===== src/rtl/cpu_program_sequencer.sv =====
// Program sequencer: host-loaded 16x8 program memory and a fetch/issue FSM that
// hands instructions to a datapath over a valid/ready handshake.
module cpu_program_sequencer #(
  parameter logic [3:0] STOP_OPCODE = 4'b1111,
  parameter logic [3:0] JMP_OPCODE  = 4'b1110,
  parameter int         MAX_STEPS   = 64
) (
  input  logic       clk,
  input  logic       rst,
  input  logic       load_en,
  input  logic [3:0] load_addr,
  input  logic [7:0] load_instr,
  input  logic       start,
  input  logic       abort,
  input  logic       exe_ready,
  output logic       exe_valid,
  output logic [3:0] exe_opcode,
  output logic [3:0] exe_operand,
  output logic       busy,
  output logic       done,
  output logic       err,
  output logic [3:0] pc,
  output logic [7:0] step_cnt
);

  typedef enum logic [1:0] {IDLE, FETCH, ISSUE, DONE} state_t;

  localparam logic [7:0] MAX_STEPS_L = 8'(MAX_STEPS);

  state_t     state, state_nxt;
  logic [7:0] mem [16];
  logic [7:0] fetch_word;
  logic [3:0] jmp_cnt;
  logic       fetch_stop, fetch_jmp, jmp_limit, accept, last_step;

  assign fetch_word = mem[pc];
  assign fetch_stop = (fetch_word[7:4] == STOP_OPCODE);
  assign fetch_jmp  = (fetch_word[7:4] == JMP_OPCODE) && !fetch_stop;
  // jmp_cnt counts jumps already taken since the last issue; the 16th trips the guard
  assign jmp_limit  = (jmp_cnt == 4'd15);
  assign accept     = (state == ISSUE) && exe_ready && !abort;
  assign last_step  = ((step_cnt + 8'd1) == MAX_STEPS_L);

  assign exe_valid  = (state == ISSUE);
  assign busy       = (state != IDLE);
  assign done       = (state == DONE) && !abort;

  always_comb begin
    state_nxt = state;
    case (state)
      IDLE:  if (start) state_nxt = FETCH;
      FETCH: begin
        if (abort)          state_nxt = IDLE;
        else if (fetch_stop) state_nxt = DONE;
        else if (fetch_jmp)  state_nxt = jmp_limit ? DONE : FETCH;
        else                 state_nxt = ISSUE;
      end
      ISSUE: begin
        if (abort)          state_nxt = IDLE;
        else if (exe_ready) state_nxt = last_step ? DONE : FETCH;
      end
      DONE:  state_nxt = IDLE;
      default: state_nxt = IDLE;
    endcase
  end

  always_ff @(posedge clk or posedge rst) begin
    if (rst) state <= IDLE;
    else     state <= state_nxt;
  end

  always_ff @(posedge clk or posedge rst) begin
    if (rst) begin
      pc          <= 4'd0;
      step_cnt    <= 8'd0;
      err         <= 1'b0;
      jmp_cnt     <= 4'd0;
      exe_opcode  <= 4'd0;
      exe_operand <= 4'd0;
    end else begin
      case (state)
        IDLE: if (start) begin
          pc       <= 4'd0;
          step_cnt <= 8'd0;
          err      <= 1'b0;
          jmp_cnt  <= 4'd0;
        end
        FETCH: if (!abort && !fetch_stop) begin
          if (fetch_jmp) begin
            if (jmp_limit) begin
              err <= 1'b1;
            end else begin
              pc      <= fetch_word[3:0];
              jmp_cnt <= jmp_cnt + 4'd1;
            end
          end else begin
            exe_opcode  <= fetch_word[7:4];
            exe_operand <= fetch_word[3:0];
          end
        end
        ISSUE: if (accept) begin
          step_cnt <= step_cnt + 8'd1;
          pc       <= pc + 4'd1;
          jmp_cnt  <= 4'd0;
          if (last_step) err <= 1'b1;
        end
        default: ;
      endcase
    end
  end

  // Host writes land only while idle, so a same-cycle start fetches the new word
  always_ff @(posedge clk or posedge rst) begin
    if (rst) begin
      for (int i = 0; i < 16; i++) mem[i] <= {STOP_OPCODE, 4'b0000};
    end else if (load_en && (state == IDLE)) begin
      mem[load_addr] <= load_instr;
    end
  end

endmodule


===== config.mk =====
export PLATFORM = ihp-sg13g2
export DESIGN_NAME = cpu_program_sequencer
export DESIGN_NICKNAME = d
export VERILOG_FILES = /design/src/rtl/cpu_program_sequencer.sv
export SDC_FILE = /design/constraint.sdc
export NUM_CORES = 1
export LEC_CHECK = 0
export ABC_AREA = 0
export BUFFER_PORTS_ARGS = -buffer_cell sg13g2_buf_2
export CAP_MARGIN = 5
export CORE_MARGIN = 22
export CORE_UTILIZATION = 35
export CTS_CLUSTER_SIZE = 5
export DETAILED_ROUTE_END_ITERATION = 7
export PLACE_DENSITY_LB_ADDON = 0.15
export SYNTH_ARGS = -nofsm -noshare
export SYNTH_HDL_FRONTEND = slang
export SYNTH_SLANG_ARGS = --single-unit

===== constraint.sdc =====
create_clock -name clk -period 4.1 [get_ports clk]
set_input_delay 0.205 -clock clk [delete_from_list [all_inputs] [get_ports clk]]
set_output_delay 0.205 -clock clk [all_outputs]
set_load 0.02 [all_outputs]

==> flow_summary_export.csv <==
group,metric,value,unit
synthesis,ys_types,28,
placed_design,dp_slack,1850,ps
worst_setup_path,cp.arrival,2460,ps
clock_network,clkTransAtPathRegs,30,ps
worst_setup_path,setup.worst_path.start,"pc[2]",
detailed_routing,drc_errors,0,
placed_design,place.gp.congestion,0.507,
floorplan,start_util,35.5,%
clock_network,cts_max_path_buffers,3,
worst_setup_path,endpoint_kind,"flop",
synthesis,synthTopCellsByArea,"dfrbpq_1, mux2_1, mux4_1",
clock_network,htree_levels,5,
floorplan,fp.dieH,239,microns
global_route,grt_pass1_vias,5485,
cells_and_area,multi_input_area,5150,sq um
cells_and_area,syn_to_final_growth,15.0,%
worst_hold_path,hold_class,"in -> reg",
sta,finalHoldViolCount,0,
sta,slew_headroom,78.6,%
global_route,grt-ovfl-total,0,
sta,finalCriticalPeriod,2210,ps
cells_and_area,fin_nets,736,
detailed_routing,first_iter_violations,242,
global_route,antenna_found_initial,0,
pwr,vdd_drop_max,0.00262,V
worst_setup_path,crit_type,"reg -> reg",
sta,max_freq,452,MHz
worst_setup_path,critPathMaxStageDelay,340,ps
pwr,p_total,6.16,mW
worst_setup_path,cpMaxStageDelayCell,"dfrbpq_1",
outcome,violations,"fanout limit",
worst_setup_path,cp_cell_sequence,"buf_1, buf_1, mux4_1, a22oi_1, nand3b_1, nor4_2, nand2b_2, a21o_1",
synthesis,syn_inst,602,
detailed_routing,ant_nets,0,
synthesis,yosys.area.top_type_share,57.0,%
synthesis,netlist_area,13300,sq um
sta,timing.hold.ws,43.8,ps
flow_run,cap_violations,0,
pwr,p_leak,1490,nW
clock_network,cts_buffers,49,
placed_design,dpl_cell_area,13700,sq um
floorplan,num_tap_cells,0,
sta,finalSetupTns,0,ps
sta,rsz0062_at_grt,"false",
global_route,grt_pass1_wl,40.5,mm
synthesis,yosys-top-cells-count,"dfrbpq_1, mux2_1, nor2_1, a21oi_1, buf_1",
sta,final.setup_skew,12.8,ps
global_route,grt_max_degree,17,
placed_design,placed_cells,663,
sta,drv_fanout,1,
sta,maxSlewViolCount,0,
synthesis,ys.flop_type,"dfrbpq_1",
cells_and_area,stdcell_count,721,
cells_and_area,drive_above_1_share,12.8,%
sta,period_share,53.9,%
worst_setup_path,path_max_fanout,8,
worst_setup_path,r2r-start,"pc[2]",
clock_network,cts_tree,"done",
synthesis,yosysMostFrequentCell,"dfrbpq_1",
outcome,outcome,"finished with violations",
synthesis,avgSynthCellArea,22.1,sq um
floorplan,dieArea,57200,sq um
detailed_routing,wirelength,26.5,mm
synthesis,synth_sequential_area_ratio,57.0,%
global_route,grtUsageTotal,6.27,%
floorplan,core,37600,sq um
sta,tightestPinTransition,537,ps
cells_and_area,nFillCells,2249,
synthesis,syn_nets,620,
cells_and_area,stdcell_area,15300,sq um
clock_network,root_buffer,"buf_8",
detailed_routing,via_count,5023,
pwr,p_per_area,402,nW/um^2
worst_setup_path,crit_top_cell,"buf_1",
placed_design,io_buffers,41,
clock_network,insertion_delay,370,ps
detailed_routing,first_pass_iters,4,
floorplan,die_w,239,microns
cells_and_area,seqCellArea,7590,sq um
worst_setup_path,start_kind,"flop",
clock_network,clock_sinks,155,
worst_setup_path,required,4340,ps
synthesis,ys_seq_elements,155,
floorplan,rows,51,
synthesis,ys.warnings.count,1,
detailed_routing,avgRoutedWirePerCell,36.7,microns
cells_and_area,antenna_cells,0,
floorplan,ios,42,
cells_and_area,final_core_util,40.8,%
detailed_routing,avgViaCountPerCell,6.97,
synthesis,yosysTopAreaCell,"dfrbpq_1",
sta,setup_viol,0,
sta,setup_ws,1890,ps
worst_hold_path,hp-start,"load_instr[7]",
placed_design,dp_hpwl,19.6,mm
-- registers in the layout (all words and copies together), names as in the netlist --
name,flops
mem,128
step_cnt,8
exe_opcode,4
exe_operand,4
jmp_cnt,4
pc,4
state,2
err,1
-- logic make-up after synthesis --
logic type | count (synthesis) | synth area share [%]
AO/OA/AOI/OAI | 102 | 7.31
buffers and inverters | 69 | 4.41
flip-flops | 155 | 57.0
multiplexers | 124 | 21.8
AND/OR/NAND/NOR | 152 | 9.48
-- routing by layer --
layer   routed length (microns)  track usage (%)  up-vias
Metal1                        -                -     2531
Metal2                    13200             14.6     2416
Metal3                    12700             10.8       76
Metal4                      569                0        0
Metal5                        0                0        -
-- final cells by class --
type | count | share of cell area (%)
clock buffers | 49 | 9.82
clock inverters | 5 | 0.178
inverters | 16 | 0.568
multi-input cells | 378 | 33.6
flip-flops and latches | 155 | 49.6
repair buffers | 118 | 6.31
-- where the power goes --
group / switching [mW] / internal [mW]
registers: 0.262 / 2.98
clock network: 0.511 / 1.16
logic: 0.549 / 0.700
-- critical path: cells and delay by family, from the launching register on --
family | cells | cell delay, ps
AND/OR/NAND/NOR | 3 | 750
buffers and inverters | 2 | 580
flip-flops | 1 | 340
AO/OA/AOI/OAI | 2 | 240
multiplexers | 1 | 180
-- path summary, 6_finish.rpt --
kind | end | slack, ps | cells past startpoint
min | mem[103] | 40 | 2
max reg2reg | pc[2] | 1890 | 8
min reg2reg | mem[102] | 280 | 2
max | pc[2] | 1890 | 8
min in group asynchronous | mem[87] | 120 | 2
max in group asynchronous | mem[30] | 2940 | 6
-- repair_timing --
item / 4_1_cts / 5_1_grt
setup buffers: 0 / 0
hold buffers: 4 / 0
resized for setup: 0 / 0
endpoints found under the hold margin: 7 / 0
-- cells in the final DEF (no fill, tap or decap), drive strengths merged, types with 9 or more instances in the layout --
| cell | instances |
|---|---|
| a21oi | 44 |
| a22oi | 11 |
| buf | 163 |
| dfrbpq | 155 |
| inv | 21 |
| mux2 | 91 |
| mux4 | 33 |
| nand2 | 42 |
| nand3 | 9 |
| nor2 | 55 |
| nor3 | 10 |
| o21ai | 39 |
Power figures use the tool's default switching activity.
